This design was run with a modified .lib file in place of the original IHP SG13G2 PDK's. Gate delays, capacitances and power were changed (see the excerpt below), so these are not the results of the original IHP SG13G2. The PDK's .lef, .gds and wire RC files are unchanged.

`config.mk`:
```
export PLATFORM = ihp-sg13g2
export DESIGN_NAME = byte_2_word_pack
export DESIGN_NICKNAME = d
export VERILOG_FILES = /design/src/rtl/byte_2_word_pack.sv
export SDC_FILE = /design/constraint.sdc
export NUM_CORES = 1
export LEC_CHECK = 0
export BUFFER_PORTS_ARGS = -buffer_cell sg13g2_buf_2
export CAP_MARGIN = 20
export CORE_UTILIZATION = 30
export CTS_CLUSTER_DIAMETER = 80
export DETAILED_ROUTE_END_ITERATION = 7
export HOLD_SLACK_MARGIN = 0.12
export LIB_FILES = /design/modified/sg13g2_stdcell_typ_1p20V_25C.lib
export PLACE_DENSITY_LB_ADDON = 0.15
export SETUP_SLACK_MARGIN = 0.05
export SLEW_MARGIN = 0
export SYNTH_ARGS = -nofsm -noshare
export SYNTH_HDL_FRONTEND = slang
export SYNTH_SLANG_ARGS = --single-unit
```
`constraint.sdc`:
```
create_clock -name clk -period 4.5 [get_ports clk]
set_clock_uncertainty 0.2 [all_clocks]
set_input_delay 0.9 -clock clk [delete_from_list [all_inputs] [get_ports clk]]
set_output_delay 0.9 -clock clk [all_outputs]
set_load 0.03 [all_outputs]
```
`src/rtl/byte_2_word_pack.sv`:
```
// Byte-to-word packer: gathers N_BYTES bytes into one word behind valid/ready
// handshakes on both sides, with flush to close a partial word.
module byte_2_word_pack #(
    parameter int BYTE_W    = 8,
    parameter int N_BYTES   = 2,
    parameter bit FIRST_LSB = 1'b1,
    parameter int CNT_W     = $clog2(N_BYTES + 1)
) (
    input  logic                        clk,
    input  logic                        rst_n,
    input  logic                        ce,
    input  logic                        byte_dv,
    input  logic [BYTE_W-1:0]           byte_data,
    output logic                        byte_rdy,
    input  logic                        flush,
    output logic                        word_dv,
    input  logic                        word_rdy,
    output logic [BYTE_W*N_BYTES-1:0]   word,
    output logic [CNT_W-1:0]            word_nbytes,
    output logic                        word_partial
);

    localparam int               WORD_W = BYTE_W * N_BYTES;
    localparam logic [CNT_W-1:0] LAST   = CNT_W'(N_BYTES - 1);

    logic [N_BYTES-1:0][BYTE_W-1:0] acc;
    logic [N_BYTES-1:0][BYTE_W-1:0] acc_byte;
    logic [CNT_W-1:0]               cnt;
    logic [CNT_W-1:0]               cnt_byte;
    logic [CNT_W-1:0]               lane_sel;
    logic                           out_vld;
    logic [WORD_W-1:0]              out_word;
    logic [CNT_W-1:0]               out_n;
    logic                           out_part;
    logic                           flush_pend;
    logic                           active;

    logic                           out_free;
    logic                           byte_acc;
    logic                           word_take;
    logic                           full_done;
    logic                           flush_req;
    logic                           has_part;
    logic                           close_now;
    logic [WORD_W-1:0]              full_word;
    logic [WORD_W-1:0]              part_word;

    // byte_rdy is held low until the first clock after reset release
    assign out_free  = !out_vld | word_rdy;
    assign byte_rdy  = active & ce & !flush_pend & ((cnt < LAST) | out_free);
    assign byte_acc  = byte_dv & byte_rdy;
    assign word_dv   = out_vld & ce;
    assign word_take = word_dv & word_rdy;
    assign lane_sel  = FIRST_LSB ? cnt : (LAST - cnt);

    assign word         = out_word;
    assign word_nbytes  = out_n;
    assign word_partial = out_part;

    // Accumulator and fill count after this cycle's byte, before any flush
    always_comb begin
        acc_byte  = acc;
        cnt_byte  = cnt;
        full_done = 1'b0;
        if (byte_acc) begin
            for (int i = 0; i < N_BYTES; i++) begin
                if (lane_sel == CNT_W'(i)) begin
                    acc_byte[i] = byte_data;
                end
            end
            if (cnt == LAST) begin
                full_done = 1'b1;
                cnt_byte  = '0;
            end else begin
                cnt_byte = cnt + CNT_W'(1);
            end
        end
    end

    assign full_word = acc_byte;

    // Partial word keeps only the lanes already filled; the rest read as zero
    always_comb begin
        part_word = '0;
        for (int i = 0; i < N_BYTES; i++) begin
            if (FIRST_LSB ? (CNT_W'(i) < cnt_byte)
                          : (CNT_W'(N_BYTES - 1 - i) < cnt_byte)) begin
                part_word[i*BYTE_W +: BYTE_W] = acc_byte[i];
            end
        end
    end

    assign flush_req = (flush & ce) | flush_pend;
    assign has_part  = flush_req & (cnt_byte != '0);
    assign close_now = has_part & out_free & ce;

    always_ff @(posedge clk or negedge rst_n) begin
        if (!rst_n) begin
            active <= 1'b0;
        end else begin
            active <= 1'b1;
        end
    end

    // A completing byte and a partial close are mutually exclusive: after a
    // completing byte the fill count is zero, so a same-cycle flush is a no-op
    always_ff @(posedge clk or negedge rst_n) begin
        if (!rst_n) begin
            acc        <= '0;
            cnt        <= '0;
            out_vld    <= 1'b0;
            out_word   <= '0;
            out_n      <= '0;
            out_part   <= 1'b0;
            flush_pend <= 1'b0;
        end else if (ce) begin
            flush_pend <= has_part & !out_free;
            if (full_done) begin
                out_vld  <= 1'b1;
                out_word <= full_word;
                out_n    <= CNT_W'(N_BYTES);
                out_part <= 1'b0;
                cnt      <= '0;
                acc      <= '0;
            end else if (close_now) begin
                out_vld  <= 1'b1;
                out_word <= part_word;
                out_n    <= cnt_byte;
                out_part <= 1'b1;
                cnt      <= '0;
                acc      <= '0;
            end else begin
                acc <= acc_byte;
                cnt <= cnt_byte;
                if (word_take) begin
                    out_vld <= 1'b0;
                end
            end
        end
    end

endmodule

```
`ihp-sg13g2_excerpts/config.mk`:
```
# Some lines of ihp-sg13g2/config.mk
# The design's config.mk overrides what is set with ?=.
export DONT_USE_CELLS += \
sg13g2_lgcp_1 \
sg13g2_sighold \
sg13g2_slgcp_1 \
sg13g2_dfrbp_2
export IO_PLACER_V ?= Metal2
export IO_PLACER_H ?= Metal3
export CORE_MARGIN ?= 17.5
export PLACE_DENSITY ?= 0.65
export MIN_ROUTING_LAYER    ?= Metal2
export MAX_ROUTING_LAYER    ?= Metal5
```
`ihp-sg13g2_excerpts/tech.lef`:
```
# Some lines of ihp-sg13g2/lef/sg13g2_tech.lef
LAYER Metal2
  TYPE ROUTING ;
  DIRECTION VERTICAL ;
  PITCH 0.48 ;
  WIDTH 0.20 ;
END Metal2
LAYER Metal3
  TYPE ROUTING ;
  DIRECTION HORIZONTAL ;
  PITCH 0.42 ;
  WIDTH 0.20 ;
END Metal3
LAYER Metal4
  TYPE ROUTING ;
  DIRECTION VERTICAL ;
  PITCH 0.48 ;
  WIDTH 0.20 ;
END Metal4
LAYER Metal5
  TYPE ROUTING ;
  DIRECTION HORIZONTAL ;
  PITCH 0.42 ;
  WIDTH 0.20 ;
END Metal5
# Some lines of ihp-sg13g2/lef/sg13g2_stdcell.lef
SITE CoreSite
  CLASS CORE ;
  SIZE 0.48 BY 3.78 ;
END CoreSite
```
`ihp-sg13g2_excerpts/setRC.tcl`:
```
# Some lines of ihp-sg13g2/setRC.tcl
# kohm/um and pF/um, for estimates until the routed wires are extracted.
set_layer_rc -layer Metal2 -resistance 2.53519E-03 -capacitance 1.69121E-04
set_layer_rc -layer Metal3 -resistance 1.54329E-03 -capacitance 1.82832E-04
set_layer_rc -layer Metal4 -resistance 6.31424E-04 -capacitance 1.66454E-04
set_layer_rc -layer Metal5 -resistance 6.84051E-04 -capacitance 8.57431E-05
set_wire_rc -signal -resistance 2.07259E-03 -capacitance 1.73072E-04
set_wire_rc -clock -resistance 2.48603E-03 -capacitance 1.44812E-04
```
`ihp-sg13g2_excerpts/modified/cells.lib`:
```
/* modified .lib (not the original values) */
/* An excerpt, not the whole library; the values are the modified ones that the flow read. It holds,
   for a selection of cell families, the type with the most instances after synthesis (run 1). Some
   cells of the worst setup path after synthesis (run 1) are included. Delay tables are given for
   some arcs of that path, cut to the rows and columns near its slews and loads. Where several
   tables fit an arc's edges, the slowest sets its delay; tables that set no delay on this path are
   left out. The other tables are samples, cut to their first index points. Everything else is left
   out. */
/* /design/modified/sg13g2_stdcell_typ_1p20V_25C.lib (modified) */
library (sg13g2_stdcell_typ_1p20V_25C) {
  delay_model : table_lookup;
  capacitive_load_unit (1,pf);
  leakage_power_unit : "1pW";
  time_unit : "1ns";
  voltage_unit : "1V";
  nom_voltage : 1.2;
  power_lut_template (POWER_7x7ds1) {
    variable_1 : input_transition_time;
    variable_2 : total_output_net_capacitance;
  }
  lu_table_template (TIMING_DELAY_7x7ds1) {
    variable_1 : input_net_transition;
    variable_2 : total_output_net_capacitance;
  }
  power_lut_template (passive_POWER_7x1ds1) {
    variable_1 : input_transition_time;
  }
  cell (sg13g2_a21oi_1) {
    area : 9.072;
    cell_leakage_power : 88.1473;
    pin (Y) {
      direction : "output";
      function : "!((A1*A2)+B1)";
      max_capacitance : 0.3;
      internal_power () {
        related_pin : "B1";
        rise_power (POWER_7x7ds1) {
          index_1 ("0.0186, 0.0966, 0.174");
          index_2 ("0.001, 0.0234");
          values ( \
            "0.00224888, 0.00269757", \
            "0.00218927, 0.00244801", \
            "0.00234369, 0.00237125" \
          );
        }
      }
    }
    pin (A1) {
      direction : "input";
      capacitance : 0.00379754;
      rise_capacitance : 0.00376226;
      fall_capacitance : 0.00383282;
    }
    pin (A2) {
      direction : "input";
      capacitance : 0.00384236;
      rise_capacitance : 0.00390073;
      fall_capacitance : 0.00378398;
    }
    pin (B1) {
      direction : "input";
      capacitance : 0.00362665;
      rise_capacitance : 0.00371549;
      fall_capacitance : 0.00353782;
    }
  }
  cell (sg13g2_a221oi_1) {
    area : 14.5152;
    pin (Y) {
      direction : "output";
      function : "!((A1*A2)+(B1*B2)+C1)";
      max_capacitance : 0.3;
      timing () {
        related_pin : "A2";
        timing_sense : negative_unate;
        timing_type : combinational;
        when : "(A1 * B1 * !B2 * !C1)";
        cell_rise (TIMING_DELAY_7x7ds1) {
          index_1 ("0.0186, 0.0966, 0.174");
          index_2 ("0.001, 0.0234, 0.039");
          values ( \
            "0.173187, 0.464687, 0.665043", \
            "0.217376, 0.510712, 0.71137", \
            "0.247397, 0.544904, 0.745882" \
          );
        }
      }
    }
    pin (A1) {
      direction : "input";
      capacitance : 0.00373785;
      rise_capacitance : 0.00370597;
      fall_capacitance : 0.00376973;
    }
    pin (A2) {
      direction : "input";
      capacitance : 0.00378311;
      rise_capacitance : 0.00384396;
      fall_capacitance : 0.00372228;
    }
    pin (B1) {
      direction : "input";
      capacitance : 0.00368491;
      rise_capacitance : 0.00367442;
      fall_capacitance : 0.00369539;
    }
    pin (B2) {
      direction : "input";
      capacitance : 0.00380594;
      rise_capacitance : 0.00388741;
      fall_capacitance : 0.00372448;
    }
    pin (C1) {
      direction : "input";
      capacitance : 0.00359843;
      rise_capacitance : 0.00369605;
      fall_capacitance : 0.00350082;
    }
  }
  cell (sg13g2_and2_1) {
    area : 9.072;
    cell_leakage_power : 75.6855;
    pin (X) {
      direction : "output";
      function : "(A*B)";
      max_capacitance : 0.3;
      timing () {
        related_pin : "A";
        timing_sense : positive_unate;
        timing_type : combinational;
        cell_rise (TIMING_DELAY_7x7ds1) {
          index_1 ("0.0186, 0.0966");
          index_2 ("0.001, 0.0234, 0.039");
          values ( \
            "0.0762421, 0.155344, 0.205603", \
            "0.11326, 0.193482, 0.243653" \
          );
        }
      }
    }
    pin (A) {
      direction : "input";
      capacitance : 0.00216118;
      rise_capacitance : 0.00216271;
      fall_capacitance : 0.00215963;
    }
    pin (B) {
      direction : "input";
      capacitance : 0.0021557;
      rise_capacitance : 0.00220107;
      fall_capacitance : 0.00211033;
    }
  }
  cell (sg13g2_buf_16) {
    area : 45.36;
    pin (X) {
      direction : "output";
      function : "A";
      max_capacitance : 4.8;
      timing () {
        related_pin : "A";
        timing_sense : positive_unate;
        timing_type : combinational;
        cell_rise (TIMING_DELAY_7x7ds1) {
          index_1 ("0.0186, 0.0966, 0.174, 0.3294");
          index_2 ("0.001, 0.3744, 0.624");
          values ( \
            "0.113059, 0.262483, 0.351486", \
            "0.189092, 0.340928, 0.429743", \
            "0.238413, 0.39432, 0.482742", \
            "0.310135, 0.474641, 0.562352" \
          );
        }
      }
    }
    pin (A) {
      direction : "input";
      capacitance : 0.0187549;
      rise_capacitance : 0.0190694;
      fall_capacitance : 0.0184404;
    }
  }
  cell (sg13g2_buf_8) {
    area : 23.5872;
    cell_leakage_power : 304.784;
    pin (X) {
      direction : "output";
      function : "A";
      max_capacitance : 2.4;
      timing () {
        related_pin : "A";
        timing_sense : positive_unate;
        timing_type : combinational;
        cell_rise (TIMING_DELAY_7x7ds1) {
          index_1 ("0.174, 0.3294");
          index_2 ("0.001, 0.1872");
          values ( \
            "0.238918, 0.392397", \
            "0.310765, 0.47326" \
          );
        }
      }
    }
    pin (A) {
      direction : "input";
      capacitance : 0.00942236;
      rise_capacitance : 0.00957974;
      fall_capacitance : 0.00926499;
    }
  }
  cell (sg13g2_dfrbpq_1) {
    area : 48.9888;
    cell_leakage_power : 229.732;
    pin (Q) {
      direction : "output";
      function : "IQ";
      max_capacitance : 0.3;
      timing () {
        related_pin : "CLK";
        timing_sense : non_unate;
        timing_type : rising_edge;
        cell_rise (TIMING_DELAY_7x7ds1) {
          index_1 ("0.0186, 0.0966, 0.174");
          index_2 ("0.001, 0.0234, 0.039");
          values ( \
            "0.27042, 0.383292, 0.458229", \
            "0.335418, 0.449284, 0.524422", \
            "0.379825, 0.493482, 0.568601" \
          );
        }
      }
    }
    pin (CLK) {
      direction : "input";
      capacitance : 0.00252041;
      rise_capacitance : 0.00270211;
      fall_capacitance : 0.00230842;
      internal_power () {
        rise_power (passive_POWER_7x1ds1) {
          index_1 ("0.0186, 0.0966");
          values ( \
            "0.0140294, 0.0135388" \
          );
        }
      }
    }
    pin (D) {
      direction : "input";
      capacitance : 0.00129185;
      rise_capacitance : 0.00128267;
      fall_capacitance : 0.00130105;
    }
    pin (RESET_B) {
      direction : "input";
      capacitance : 0.00462886;
      rise_capacitance : 0.0046379;
      fall_capacitance : 0.00462133;
    }
    ff (IQ,IQN) {
      clear : "RESET_B'";
      clocked_on : "CLK";
      next_state : "D";
    }
  }
  cell (sg13g2_inv_1) {
    area : 5.4432;
    cell_leakage_power : 37.8019;
    pin (Y) {
      direction : "output";
      function : "!(A)";
      max_capacitance : 0.3;
      timing () {
        related_pin : "A";
        timing_sense : negative_unate;
        timing_type : combinational;
        cell_rise (TIMING_DELAY_7x7ds1) {
          index_1 ("0.0186, 0.0966, 0.174");
          index_2 ("0.001, 0.0234");
          values ( \
            "0.0382503, 0.157908", \
            "0.0740901, 0.236925", \
            "0.0919943, 0.299516" \
          );
        }
      }
    }
    pin (A) {
      direction : "input";
      capacitance : 0.0028101;
      rise_capacitance : 0.00286082;
      fall_capacitance : 0.0027594;
    }
  }
  cell (sg13g2_mux2_1) {
    area : 18.144;
    cell_leakage_power : 160.12;
    pin (X) {
      direction : "output";
      function : "(!S*A0)+(S*A1)";
      max_capacitance : 0.3;
      timing () {
        related_pin : "S";
        timing_sense : negative_unate;
        timing_type : combinational;
        when : "(A0 * !A1)";
        cell_fall (TIMING_DELAY_7x7ds1) {
          index_1 ("0.0186, 0.0966, 0.174");
          index_2 ("0.001, 0.0234");
          values ( \
            "0.171873, 0.253808", \
            "0.21327, 0.295116", \
            "0.23965, 0.32135" \
          );
        }
      }
      internal_power () {
        related_pin : "S";
        rise_power (POWER_7x7ds1) {
          index_1 ("0.0186, 0.0966, 0.174");
          index_2 ("0.001, 0.0234, 0.039");
          values ( \
            "0.00907677, 0.00945737, 0.00948487", \
            "0.00898543, 0.00934673, 0.00940513", \
            "0.00895423, 0.00924473, 0.00930633" \
          );
        }
      }
    }
    pin (A0) {
      direction : "input";
      capacitance : 0.0035313;
      rise_capacitance : 0.00358522;
      fall_capacitance : 0.00347736;
    }
    pin (A1) {
      direction : "input";
      capacitance : 0.00366345;
      rise_capacitance : 0.00371716;
      fall_capacitance : 0.00360975;
    }
    pin (S) {
      direction : "input";
      capacitance : 0.00641389;
      rise_capacitance : 0.00647267;
      fall_capacitance : 0.00635512;
    }
  }
  cell (sg13g2_nand2_1) {
    area : 7.2576;
    cell_leakage_power : 38.9979;
    pin (Y) {
      direction : "output";
      function : "!(A*B)";
      max_capacitance : 0.3;
    }
    pin (A) {
      direction : "input";
      capacitance : 0.00331882;
      rise_capacitance : 0.00336679;
      fall_capacitance : 0.00327085;
    }
    pin (B) {
      direction : "input";
      capacitance : 0.00342484;
      rise_capacitance : 0.00356043;
      fall_capacitance : 0.00328923;
    }
  }
  cell (sg13g2_nand3b_1) {
    area : 12.7008;
    pin (Y) {
      direction : "output";
      function : "!(!A_N*B*C)";
      max_capacitance : 0.3;
      timing () {
        related_pin : "C";
        timing_sense : negative_unate;
        timing_type : combinational;
        cell_fall (TIMING_DELAY_7x7ds1) {
          index_1 ("0.0186, 0.0966, 0.174");
          index_2 ("0.001, 0.0234, 0.039");
          values ( \
            "0.0981826, 0.319987, 0.471927", \
            "0.138911, 0.36993, 0.522686", \
            "0.166146, 0.412436, 0.56718" \
          );
        }
      }
    }
    pin (A_N) {
      direction : "input";
      capacitance : 0.00255594;
      rise_capacitance : 0.0025904;
      fall_capacitance : 0.00252148;
    }
    pin (B) {
      direction : "input";
      capacitance : 0.00341905;
      rise_capacitance : 0.00354061;
      fall_capacitance : 0.00329749;
    }
    pin (C) {
      direction : "input";
      capacitance : 0.00343832;
      rise_capacitance : 0.00357782;
      fall_capacitance : 0.00329881;
    }
  }
  cell (sg13g2_nor2_2) {
    area : 10.8864;
    pin (Y) {
      direction : "output";
      function : "!(A+B)";
      max_capacitance : 0.3;
      timing () {
        related_pin : "B";
        timing_sense : negative_unate;
        timing_type : combinational;
        cell_rise (TIMING_DELAY_7x7ds1) {
          index_1 ("0.3294, 0.6408");
          index_2 ("0.001, 0.0234, 0.039");
          values ( \
            "0.109045, 0.291096, 0.378696", \
            "0.136351, 0.378458, 0.492632" \
          );
        }
      }
    }
    pin (A) {
      direction : "input";
      capacitance : 0.00719612;
      rise_capacitance : 0.00713942;
      fall_capacitance : 0.00725281;
    }
    pin (B) {
      direction : "input";
      capacitance : 0.00694936;
      rise_capacitance : 0.00713139;
      fall_capacitance : 0.00676731;
    }
  }
  cell (sg13g2_nor2b_1) {
    area : 9.072;
    cell_leakage_power : 93.7858;
    pin (Y) {
      direction : "output";
      function : "!(A+!B_N)";
      max_capacitance : 0.3;
    }
    pin (A) {
      direction : "input";
      capacitance : 0.00362512;
      rise_capacitance : 0.00371675;
      fall_capacitance : 0.00353348;
    }
    pin (B_N) {
      direction : "input";
      capacitance : 0.00280975;
      rise_capacitance : 0.0028472;
      fall_capacitance : 0.00277232;
    }
  }
  cell (sg13g2_o21ai_1) {
    area : 9.072;
    cell_leakage_power : 59.5208;
    pin (Y) {
      direction : "output";
      function : "!((A1+A2)*B1)";
      max_capacitance : 0.3;
      timing () {
        related_pin : "A2";
        timing_sense : negative_unate;
        timing_type : combinational;
        cell_fall (TIMING_DELAY_7x7ds1) {
          index_1 ("0.174, 0.3294");
          index_2 ("0.001, 0.0234, 0.039");
          values ( \
            "0.0940891, 0.247065, 0.332187", \
            "0.112877, 0.305261, 0.400633" \
          );
        }
      }
    }
    pin (A1) {
      direction : "input";
      capacitance : 0.0032704;
      rise_capacitance : 0.00336025;
      fall_capacitance : 0.00318055;
    }
    pin (A2) {
      direction : "input";
      capacitance : 0.00324038;
      rise_capacitance : 0.00342171;
      fall_capacitance : 0.00305905;
    }
    pin (B1) {
      direction : "input";
      capacitance : 0.00311334;
      rise_capacitance : 0.00320063;
      fall_capacitance : 0.00302605;
    }
  }
  cell (sg13g2_or2_1) {
    area : 9.072;
    cell_leakage_power : 101.108;
    pin (X) {
      direction : "output";
      function : "(A+B)";
      max_capacitance : 0.3;
      timing () {
        related_pin : "A";
        timing_sense : positive_unate;
        timing_type : combinational;
        cell_rise (TIMING_DELAY_7x7ds1) {
          index_1 ("0.0186, 0.0966, 0.174");
          index_2 ("0.001, 0.0234");
          values ( \
            "0.0772224, 0.167607", \
            "0.128137, 0.219238", \
            "0.160971, 0.253264" \
          );
        }
      }
    }
    pin (A) {
      direction : "input";
      capacitance : 0.00261688;
      rise_capacitance : 0.00260686;
      fall_capacitance : 0.00262688;
    }
    pin (B) {
      direction : "input";
      capacitance : 0.00243495;
      rise_capacitance : 0.0024899;
      fall_capacitance : 0.00237999;
    }
  }
  cell (sg13g2_tiehi) {
    area : 7.2576;
    cell_leakage_power : 24.3878;
    pin (L_HI) {
      direction : "output";
      function : "1";
    }
  }
}
```
(results with the modified .lib)
Word level (Yosys, flattened, before mapping)

Index checks and enable logic that the tools add are counted.

$add $sub $neg: 1
Equal/unequal tests: 1
$lt $le $gt $ge: 3
Bitwise operators: 14
Mux-type cells: 22
Reduce and logical (&&, ||, !) cells: 9

Operator list:

| cell                                                                         | number |
|---|---|
| 16-bit two-way mux                                                           | 5 |
| 8-bit two-way mux                                                            | 4 |
| 2-bit two-way mux                                                            | 6 |
| 1-bit bitwise AND                                                            | 11 |
| 1-bit two-way mux                                                            | 7 |
| 1-bit by 2-bit less-than comparator with 1-bit output, first input constant  | 2 |
| 2-bit AND reduction                                                          | 2 |
| 2-bit nonzero test                                                           | 2 |
| 1-bit logical NOT                                                            | 3 |
| 1-bit OR                                                                     | 3 |
| 3-bit nonzero test                                                           | 1 |
| 2-bit by 1-bit adder with 2-bit output, second input constant                | 1 |
| 2-bit by 1-bit == test with 1-bit output, second input constant              | 1 |
| 2-bit logical NOT                                                            | 1 |
| 2-bit by 1-bit less-than comparator with 1-bit output, second input constant | 1 |

Bits in registers: 40
Logic and storage cells: 59

Logic depth before layout (Yosys ltp)

Gate-level depths: netlist (run 1).

Depth after elaboration: 12
Gate-level depth with buffers: 7
Gate-level depth less buffers: 5

Least setup slack after synthesis (run 1)

No wires, ideal clock.

Path kind: input-to-reg
Start point: input port ce
End point: register out_word[5] (netlist: word[5])
Required time: 4,081 ps
Data arrival time: 2,642 ps
Slack: 1,439 ps
Cell stages on the path: 7
Path through: nand3b_1 > nor2_2 > o21ai_1 > a221oi_1 > buf_8 > buf_16 > mux2_1

Word-level cells in the longest chain between the ends: 11
Elaborated cells on any way between the ends: 19

Ends and longest elaborated chain:

| item                                 | line | source |
|---|---|---|
| start, declared                      | 11   | `input logic ce,` |
| 1-bit bitwise AND (3 in series)      | 50   | `assign byte_rdy = active & ce & !flush_pend & ((cnt < LAST) \| out_free);` |
| 1-bit bitwise AND                    | 51   | `assign byte_acc = byte_dv & byte_rdy;` |
| 2-bit two-way mux                    | 65   | `if (byte_acc) begin` |
| 2-bit nonzero test                   | 94   | `assign has_part = flush_req & (cnt_byte != '0);` |
| 1-bit bitwise AND                    | 94   |  |
| 1-bit bitwise AND (2 in series)      | 95   | `assign close_now = has_part & out_free & ce;` |
| 2-bit nonzero test (no source line)  | --   |  |
| 2-bit AND reduction (no source line) | --   |  |
| end signal, assigned                 | 120  | `out_word <= full_word;` |
| end signal, assigned                 | 127  | `out_word <= part_word;` |
| end, declared                        | 32   | `logic [WORD_W-1:0] out_word;` |

Several ways; a longest one is shown, not always the timed one. The select of a mux whose other input is x is not followed.
A chain may end at the register's enable or synchronous reset.

Final worst setup path (run 1)

Start point: input port ce
End point: register out_word[3] (netlist: word[3])

Same word-level chain as after synthesis.

Use of the excerpt's cells after synthesis (run 1)

Cells by type:

| cell             | number | total area (µm²) |
|---|---|---|
| dfrbpq_1         | 40     | 1,959.6 |
| a21oi_1          | 22     | 199.6 |
| nand2_1          | 19     | 137.9 |
| o21ai_1          | 13     | 117.9 |
| inv_1            | 13     | 70.8 |
| nor2b_1          | 10     | 90.7 |
| mux2_1           | 8      | 145.2 |
| buf_8            | 2      | 47.2 |
| nand3b_1         | 2      | 25.4 |
| nor2_2           | 2      | 21.8 |
| and2_1           | 2      | 18.1 |
| or2_1            | 2      | 18.1 |
| buf_16           | 1      | 45.4 |
| a221oi_1         | 1      | 14.5 |
| tiehi            | 1      | 7.3 |
| other types (13) | 35     | 358.9 |
| all cells        | 173    | 3,278.3 |

Slew, load and delay along the worst setup path after synthesis (run 1)

No wires, ideal clock.

Path kind: input-to-reg
Arrival at the input port: 0.9000 ns

Arc by arc:

| cell     | arc     | edge in and out | input slew (ns) | load capacitance (pF) | arc delay (ns) | output arrival (ns) |
|---|---|---|---|---|---|---|
| nand3b_1 | C -> Y  | rise -> fall    | 0.0000          | 0.0282                | 0.3545         | 1.2545 |
| nor2_2   | B -> Y  | fall -> rise    | 0.4123          | 0.0111                | 0.2055         | 1.4600 |
| o21ai_1  | A2 -> Y | rise -> fall    | 0.1786          | 0.0037                | 0.1134         | 1.5734 |
| a221oi_1 | A2 -> Y | fall -> rise    | 0.0843          | 0.0096                | 0.3227         | 1.8960 |
| buf_8    | A -> X  | rise -> rise    | 0.2784          | 0.0610                | 0.3386         | 2.2346 |
| buf_16   | A -> X  | rise -> rise    | 0.1079          | 0.0434                | 0.2136         | 2.4482 |
| mux2_1   | S -> X  | rise -> fall    | 0.0581          | 0.0013                | 0.1939         | 2.6421 |

Data arrival time: 2.6421 ns
Required time: 4.0807 ns
Slack: 1.4386 ns

(results with the modified .lib)
==> results of run 1 <==
-- layer usage --
metal | up-vias | wire length [um] | track usage [%]
Metal5 | - | 0 | 0
Metal4 | 0 | 1 | 0
Metal3 | 2 | 2720 | 7.23
Metal2 | 594 | 3250 | 11.1
Metal1 | 717 | - | -
-- final cells by class --
class,count,area (um2),share of cell area (%)
clock buffer,9,131,3.53
inverter,13,70.8,1.91
multi-input combinational,112,1120,30.2
sequential,40,1960,53.0
tie,1,7.26,0.196
timing repair buffer,48,412,11.1
-- cell usage in the layout (no fill, tap or decap), types with 2 or more instances in the layout --
master and instances:
buf_4 9, nor2_1 3, a22oi_1 8, nand2b_1 10, nor2_2 2, or2_1 2
and2_1 2, mux2_1 8, nand2_1 19, inv_1 13, nor2b_1 10, nand3b_1 2
a21o_1 2, a21oi_1 22, dfrbpq_1 40, nor4_1 2, o21ai_1 13, buf_2 35
buf_1 13
-- sequential cells by signal, summed over array words and instances (netlist names) --
name / count
acc: 16
word_nbytes: 2
out_vld: 1
word_partial: 1
cnt: 2
flush_pend: 1
active: 1
word: 16
-- final timing paths --
kind | start | endpoint | depth (start not counted)
worst max-delay path | ce | word[3] | 7
worst min-delay path | acc[15] | acc[15] | 1
worst max register to register | flush_pend | word[3] | 6
worst min register to register | acc[15] | acc[15] | 1
max in group asynchronous | rst_n | acc[6] | 2
min in group asynchronous | rst_n | acc[10] | 1
-- metrics by stage --
step / cells / utilization, %
5_1_grt: 223 / 34.8
2_1_floorplan: 173 / -
6_report: 223 / 34.8
4_1_cts: 223 / 34.8
3_5_place_dp: 214 / 33.5
3_3_place_gp: 214 / 33.5
-- cells by family after synthesis --
| kind of cell | after synthesis | share of synthesized area (%) |
|---|---|---|
| multiplexers | 8 | 4.43 |
| buffers and inverters | 20 | 5.98 |
| AO/OA/AOI/OAI | 46 | 13.6 |
| other | 1 | 0.221 |
| flip-flops | 40 | 59.8 |
| AND/OR/NAND/NOR | 58 | 16.1 |
-- report_power, final --
part | total [uW] | internal, uW | switching (uW)
clock network | 133 | 59.0 | 73.8
logic | 265 | 91.5 | 173
registers | 825 | 789 | 36.0
-- Yosys cell counts (3+ instances only) --
cell type	count
a21oi_1	22
a22oi_1	8
dfrbpq_1	40
inv_1	13
mux2_1	8
nand2_1	19
nand2b_1	10
nor2_1	3
nor2b_1	10
o21ai_1	13
-- worst max-delay path, delay by kind of cell --
family	cells	cell delay [ns]
buf+inv	2	0.86
mux	1	0.31
compound gates	2	0.71
simple gates	2	0.73
==> metrics.txt, run 1 <==
Power Density=331 nW/um2; DRT iter0 DRCs=85; nets=239; status=complete, no violations; clock-pin slew on the worst setup and hold paths=0.08 ns; Fmax achieved=298 MHz; HP Class=flip-flop to flip-flop; ranking of synthesized cells by area=dfrbpq_1 60%, a21oi_1 6.1%, mux2_1 4.4%, nand2_1 4.2%, o21ai_1 3.6%; Die Y=140 um; launching element type of the critical path=input port; largest net degree at the start of global routing=9; Clock Latency Late Sink=0.54 ns; setup TNS=0 ns; CP endpoint kind=flip-flop; slowest CP cell=buf_1; Post-Syn Nets=187; DR vias=1313; Leakage=0.191 uW; growth of design area from synthesis to finish=12.7%; drt via density=5.89; hold buffers post-CTS=0; Slew Viols, Final=0; Final Cell Area=3700 um2; Top Ports=35; Tot Pwr=1220 uW; hpwl dp=4.57 mm; Sink Count=40; vias in the first global route=1454; total die area=19500 um2; Total GRT Usage=4.47%; IO Port Bufs=34; fillers=708; routability cong.=0.468; Post-Syn Instances=173; critical path data required time=4.64 ns; WS Path Type=input port to flip-flop; library cells used by synthesis=28; first-pass GRT wire length=9.45 mm; Cell Area, Synth=3280 um2; register area share after synthesis=59.8%; post-place setup slack=0.503 ns; synthesized flop and latch total=40; largest area contributor in the netlist=dfrbpq_1; Hold Vio Cnt, Final=0; share of layout cells above drive strength 1=21.5%; Clock Tree Root=buf_4; critical path's largest stage delay=0.68 ns; DRT Pass-1 Iters=4; RSZ-0062 raised after global routing=no; Main synth FF type=dfrbpq_1; relative slew slack=74.4%; YS warnings=1; antenna violations before repair=0; n_diodes=0; GRT overflow=0; TritonCTS Buffers=9; TritonCTS clock tree=done; fin crit period=3.36 ns; DR WL/cell=26.8 um; total wire length=5.98 mm; Final setup viols=0; row cnt=27; # Taps=0; Longest Clk Path Bufs=2; CORE AREA=10600 um2; H-tree Lvls=3; Post-CTS Setup Inserts=0; Final ANT Viol Nets=0; Crit Path Max Fanout=8; r2r setup slk=1.29 ns; Slew @ Worst Pin=0.641 ns; Initial Utilization=30.8%; Synth Area per Inst=19.0 um2; die width=140 um; critical path cell sequence=buf_2 -> nand3b_1 -> nor2_2 -> o21ai_1 -> a221oi_1 -> buf_1 -> mux2_1; DRC=0; post-CTS sizing=0; final period utilization=74.6%; post-synth top area share=59.8%; Max-Cap Viols=0; Post-DP Area=3570 um2; CP Data Arrival Time=3.50 ns; hold_ws=0.303 ns; VDD IR max=1.84 mV; max-fanout violation count=0; final worst slack=1.14 ns
No activity file was read; power rests on OpenSTA's default activity.
==> run 2: changes to the inputs <==
==> constraint.sdc (replaced) <==
create_clock -name clk -period 2.75 [get_ports clk]
set_clock_uncertainty 0.2 [all_clocks]
set_input_delay 0.55 -clock clk [delete_from_list [all_inputs] [get_ports clk]]
set_output_delay 0.55 -clock clk [all_outputs]
set_load 0.03 [all_outputs]
(results with the modified .lib)
==> metrics.txt, run 2 (synthesized netlist as in run 1, its figures left out) <==
status=complete, no violations; relative slew slack=81.3%; Slew @ Worst Pin=0.469 ns; DR WL/cell=25.0 um; Slew Viols, Final=0; Crit Path Max Fanout=8; routability cong.=0.501; total wire length=6.19 mm; HP Class=input port to flip-flop; n_diodes=0; DRT Pass-1 Iters=4; fin crit period=2.65 ns; Leakage=0.185 uW; IO Port Bufs=34; # Taps=0; launching element type of the critical path=flip-flop; hold buffers post-CTS=0; TritonCTS Buffers=9; total die area=19500 um2; hpwl dp=4.70 mm; antenna violations before repair=0; hold_ws=0.194 ns; share of layout cells above drive strength 1=25.9%; row cnt=27; RSZ-0062 raised after global routing=yes; Fmax achieved=377 MHz; Final ANT Viol Nets=0; Metal3 routed WL=2.98 mm; most common cell after layout, fill and taps aside=buf_2; TritonCTS clock tree=done; VDD IR max=3.79 mV; Power Density=511 nW/um2; Longest Clk Path Bufs=2; max-fanout violation count=0; DR vias=1434; critical path data required time=2.86 ns; Sink Count=40; Initial Utilization=30.8%; CP Data Arrival Time=2.76 ns; largest net degree at the start of global routing=9; Die Y=140 um; Metal2 WL=3.16 mm; most frequent cells in the layout=42 x buf_2, 40 x dfrbpq_1, 24 x buf_1; Hold Vio Cnt, Final=0; final period utilization=96.4%; vias in the first global route=1543; H-tree Lvls=3; DRC=0; Max-Cap Viols=0; CORE AREA=10600 um2; DRT iter0 DRCs=41; Top Ports=35; GRT overflow=0; Metal4 routed wirelength=39 um; post-place setup slack=-0.359 ns; clock-pin slew on the worst setup and hold paths=0.09 ns; CP endpoint kind=flip-flop; WS Path Type=flip-flop to flip-flop; first-pass GRT wire length=9.55 mm; Clock Tree Root=buf_4; growth of design area from synthesis to finish=22.9%; final worst slack=0.0987 ns; drt via density=5.81; Post-Route Utilization=37.9%; Total GRT Usage=4.52%; Final setup viols=0; Clock Latency Late Sink=0.53 ns; nets=263; die width=140 um
-- run 2: changes by cell type in the layout (fill, tap and decap cells not counted) --
| cell | previous run | this run |
|---|---|---|
| buf_1 | 13 | 24 |
| buf_2 | 35 | 42 |
| buf_8 | 0 | 5 |
| nor4_1 | 2 | 0 |
| nor4_2 | 1 | 3 |
| buf_16 | 0 | 1 |
| nor2b_1 | 10 | 9 |
| nor2b_2 | 0 | 1 |
-- run 2: report_power, final --
| group | switching [uW] | total, uW | internal [uW] |
|---|---|---|---|
| clock network | 122 | 219 | 96.6 |
| logic | 300 | 486 | 185 |
| registers | 60.4 | 1350 | 1290 |
-- run 2: repair_timing --
action                                  in CTS  in global routing
endpoints found under the setup margin      26                 35
setup buffers                                2                  4
resized for setup                            1                  4
pin swaps                                    1                  3
-- run 2: path summary, 6_finish.rpt --
check	cells past startpoint	endpoint	start	slack (ns)
max	8	word[15]	flush_pend	0.1
min	3	word[11]	byte_data[3]	0.19
max reg2reg	8	word[15]	flush_pend	0.1
min reg2reg	1	acc[10]	acc[10]	0.31
max in group asynchronous	2	word[5]	rst_n	1.35
min in group asynchronous	2	word[14]	rst_n	0.54
-- run 2: metal layers --
layer   share of wire [%]  global-route usage [%]  vias to the layer above
Metal3                 48                    7.85                       11
Metal5                  0                       0                        -
Metal1                  -                       -                      769
Metal2                 51                    10.5                      654
Metal4               0.63                       0                        0
-- run 2: metrics by stage --
stage	TNS, ns	instance area, um2	std cells	power, uW
after global routing	-2.53	4030	247	2140
after global placement	-7.57	3820	233	1860
after detailed placement	-10.05	3820	233	1870
after CTS	0	3970	244	2070
final	0	4030	247	2060
after floorplan	0	3280	173	1690
-- run 2: area by class of cell --
cell class | instances | area (um2)
timing repair buffer | 72 | 719
clock buffer | 9 | 131
sequential | 40 | 1960
tie | 1 | 7.26
inverter | 13 | 70.8
multi-input combinational | 112 | 1140
fill | 690 | 6600
-- run 2: critical path, cell delays in order, from the launching register on --
cell and delay [ns]:
dfrbpq_1 0.35, nand3b_1 0.21, buf_2 0.27, buf_2 0.23
nor4_2 0.20, a221oi_1 0.32, buf_8 0.35, buf_16 0.22
o21ai_1 0.10
==> run 3: changes to the inputs <==
==> constraint.sdc (replaced) <==
create_clock -name clk -period 2.2 [get_ports clk]
set_clock_uncertainty 0.2 [all_clocks]
set_input_delay 0.44 -clock clk [delete_from_list [all_inputs] [get_ports clk]]
set_output_delay 0.44 -clock clk [all_outputs]
set_load 0.03 [all_outputs]
(results with the modified .lib)
==> metrics.txt, run 3 (synthesized netlist as in run 1, its figures left out) <==
fin crit period=2.66 ns; clock-pin slew on the worst setup and hold paths=0.09 ns; die width=140 um; first-pass GRT wire length=10.6 mm; Comb power frac=25.8%; Total GRT Usage=4.97%; max-fanout violation count=0; most common cell after layout, fill and taps aside=buf_2; TritonCTS Buffers=9; Slew @ Worst Pin=0.458 ns; sequential power share=63.9%; final period utilization=121%; Initial Utilization=30.8%; HP Class=input port to asynchronous set/reset pin; nets=289; Fmax achieved=377 MHz; DRT Pass-1 Iters=4; RSZ-0062 raised after global routing=yes; setup TNS=-12.91 ns; row cnt=27; fillers=664; Leakage=0.177 uW; switch share=23.9%; CP Data Arrival Time=2.76 ns; Post-Route Utilization=42.1%; launching element type of the critical path=flip-flop; # Taps=0; Hold Vio Cnt, Final=0; GRT overflow=0; largest net degree at the start of global routing=9; failing checks=negative setup slack; Clock power frac=10.4%; Sink Count=40; DRC=0; hold_ws=0.213 ns; Final Non-Filler Cells=273; antenna violations before repair=0; Clock Tree Root=buf_4; Slew Viols, Final=0; Power Density=594 nW/um2; WS Path Type=flip-flop to flip-flop; final worst slack=-0.455 ns; Crit Path Max Fanout=8; vias in the first global route=1678; growth of design area from synthesis to finish=36.4%; status=complete, but fails checks; H-tree Lvls=3; share of layout cells above drive strength 1=31.5%; total die area=19500 um2; cell internal pwr=2020 uW; Placed Cells=249; DRT iter0 DRCs=63; Clock Latency Late Sink=0.53 ns; IO Port Bufs=34; CP endpoint kind=flip-flop; critical path data required time=2.30 ns; routability cong.=0.478; CORE AREA=10600 um2; total wire length=6.57 mm; Die Y=140 um; TritonCTS clock tree=done; Max-Cap Viols=0; n_diodes=0; DR WL/cell=24.1 um; Top Ports=35; hpwl dp=4.93 mm; drt via density=5.45; net load switching power=635 uW; VDD IR max=5.77 mV; most frequent cells in the layout=39 x buf_2, 38 x dfrbpq_1, 37 x buf_1; DR vias=1489; Final setup viols=38; Longest Clk Path Bufs=2; Final ANT Viol Nets=0; relative slew slack=81.7%; post-place setup slack=-0.760 ns
-- run 3: path summary, 6_finish.rpt --
kind	startpoint	endpoint	slack, ns	cells past startpoint
worst min-delay path	rst_n	acc[13]	0.21	1
min in group clk	acc[11]	acc[11]	0.31	1
worst max register to register	flush_pend	word[13]	-0.46	7
worst max-delay path	flush_pend	word[13]	-0.46	7
max in group asynchronous	rst_n	acc[3]	0.88	2
worst min register to register	acc[11]	acc[11]	0.31	1
-- run 3: critical path: stages, from the launching register on --
cell and delay [ns]:
dfrbpq_1 0.34, nand3b_1 0.39, buf_1 0.32, nor4_2 0.22, a221oi_1 0.24, buf_2 0.35
buf_8 0.26, o21ai_1 0.12
-- run 3: routing by layer --
metal	routed length, um	part of all wire (%)	global-route usage (%)	vias up
Metal2	3470	53	12.2	658
Metal4	31	0.47	0	0
Metal1	-	-	-	819
Metal5	0	0	0	-
Metal3	3070	47	8.15	12
-- run 3: timing repair --
| item | 4_1_cts | 5_1_grt |
|---|---|---|
| pin swaps | 10 | 6 |
| hold endpoints to repair | 11 | 0 |
| endpoints found under the setup margin | 36 | 40 |
| hold buffers | 9 | 0 |
| setup buffers | 8 | 2 |
| gates resized for setup | 24 | 8 |
-- run 3: power groups by stage --
stage / combinational, uW / clock [uW] / sequential [uW]
2_1_floorplan: 265 / 0 / 1850
3_3_place_gp: 633 / 0 / 1720
3_5_place_dp: 633 / 0 / 1720
4_1_cts: 680 / 288 / 1690
5_1_grt: 749 / 322 / 1710
6_report: 684 / 275 / 1700
-- run 3: layout make-up --
type / count / area (um2) / share of cell area (%)
tie: 1 / 7.26 / 0.162
timing repair buffer: 98 / 1100 / 24.5
clock buffer: 9 / 131 / 2.92
inverter: 13 / 70.8 / 1.58
multi-input combinational: 112 / 1200 / 26.9
sequential: 40 / 1960 / 43.9
-- run 3: stage by stage --
stage	area (um2)	total power, uW
floorplan	3290	2110
detailed placement	3960	2360
global route	4470	2780
CTS	4450	2660
finish	4470	2650
global placement	3960	2350
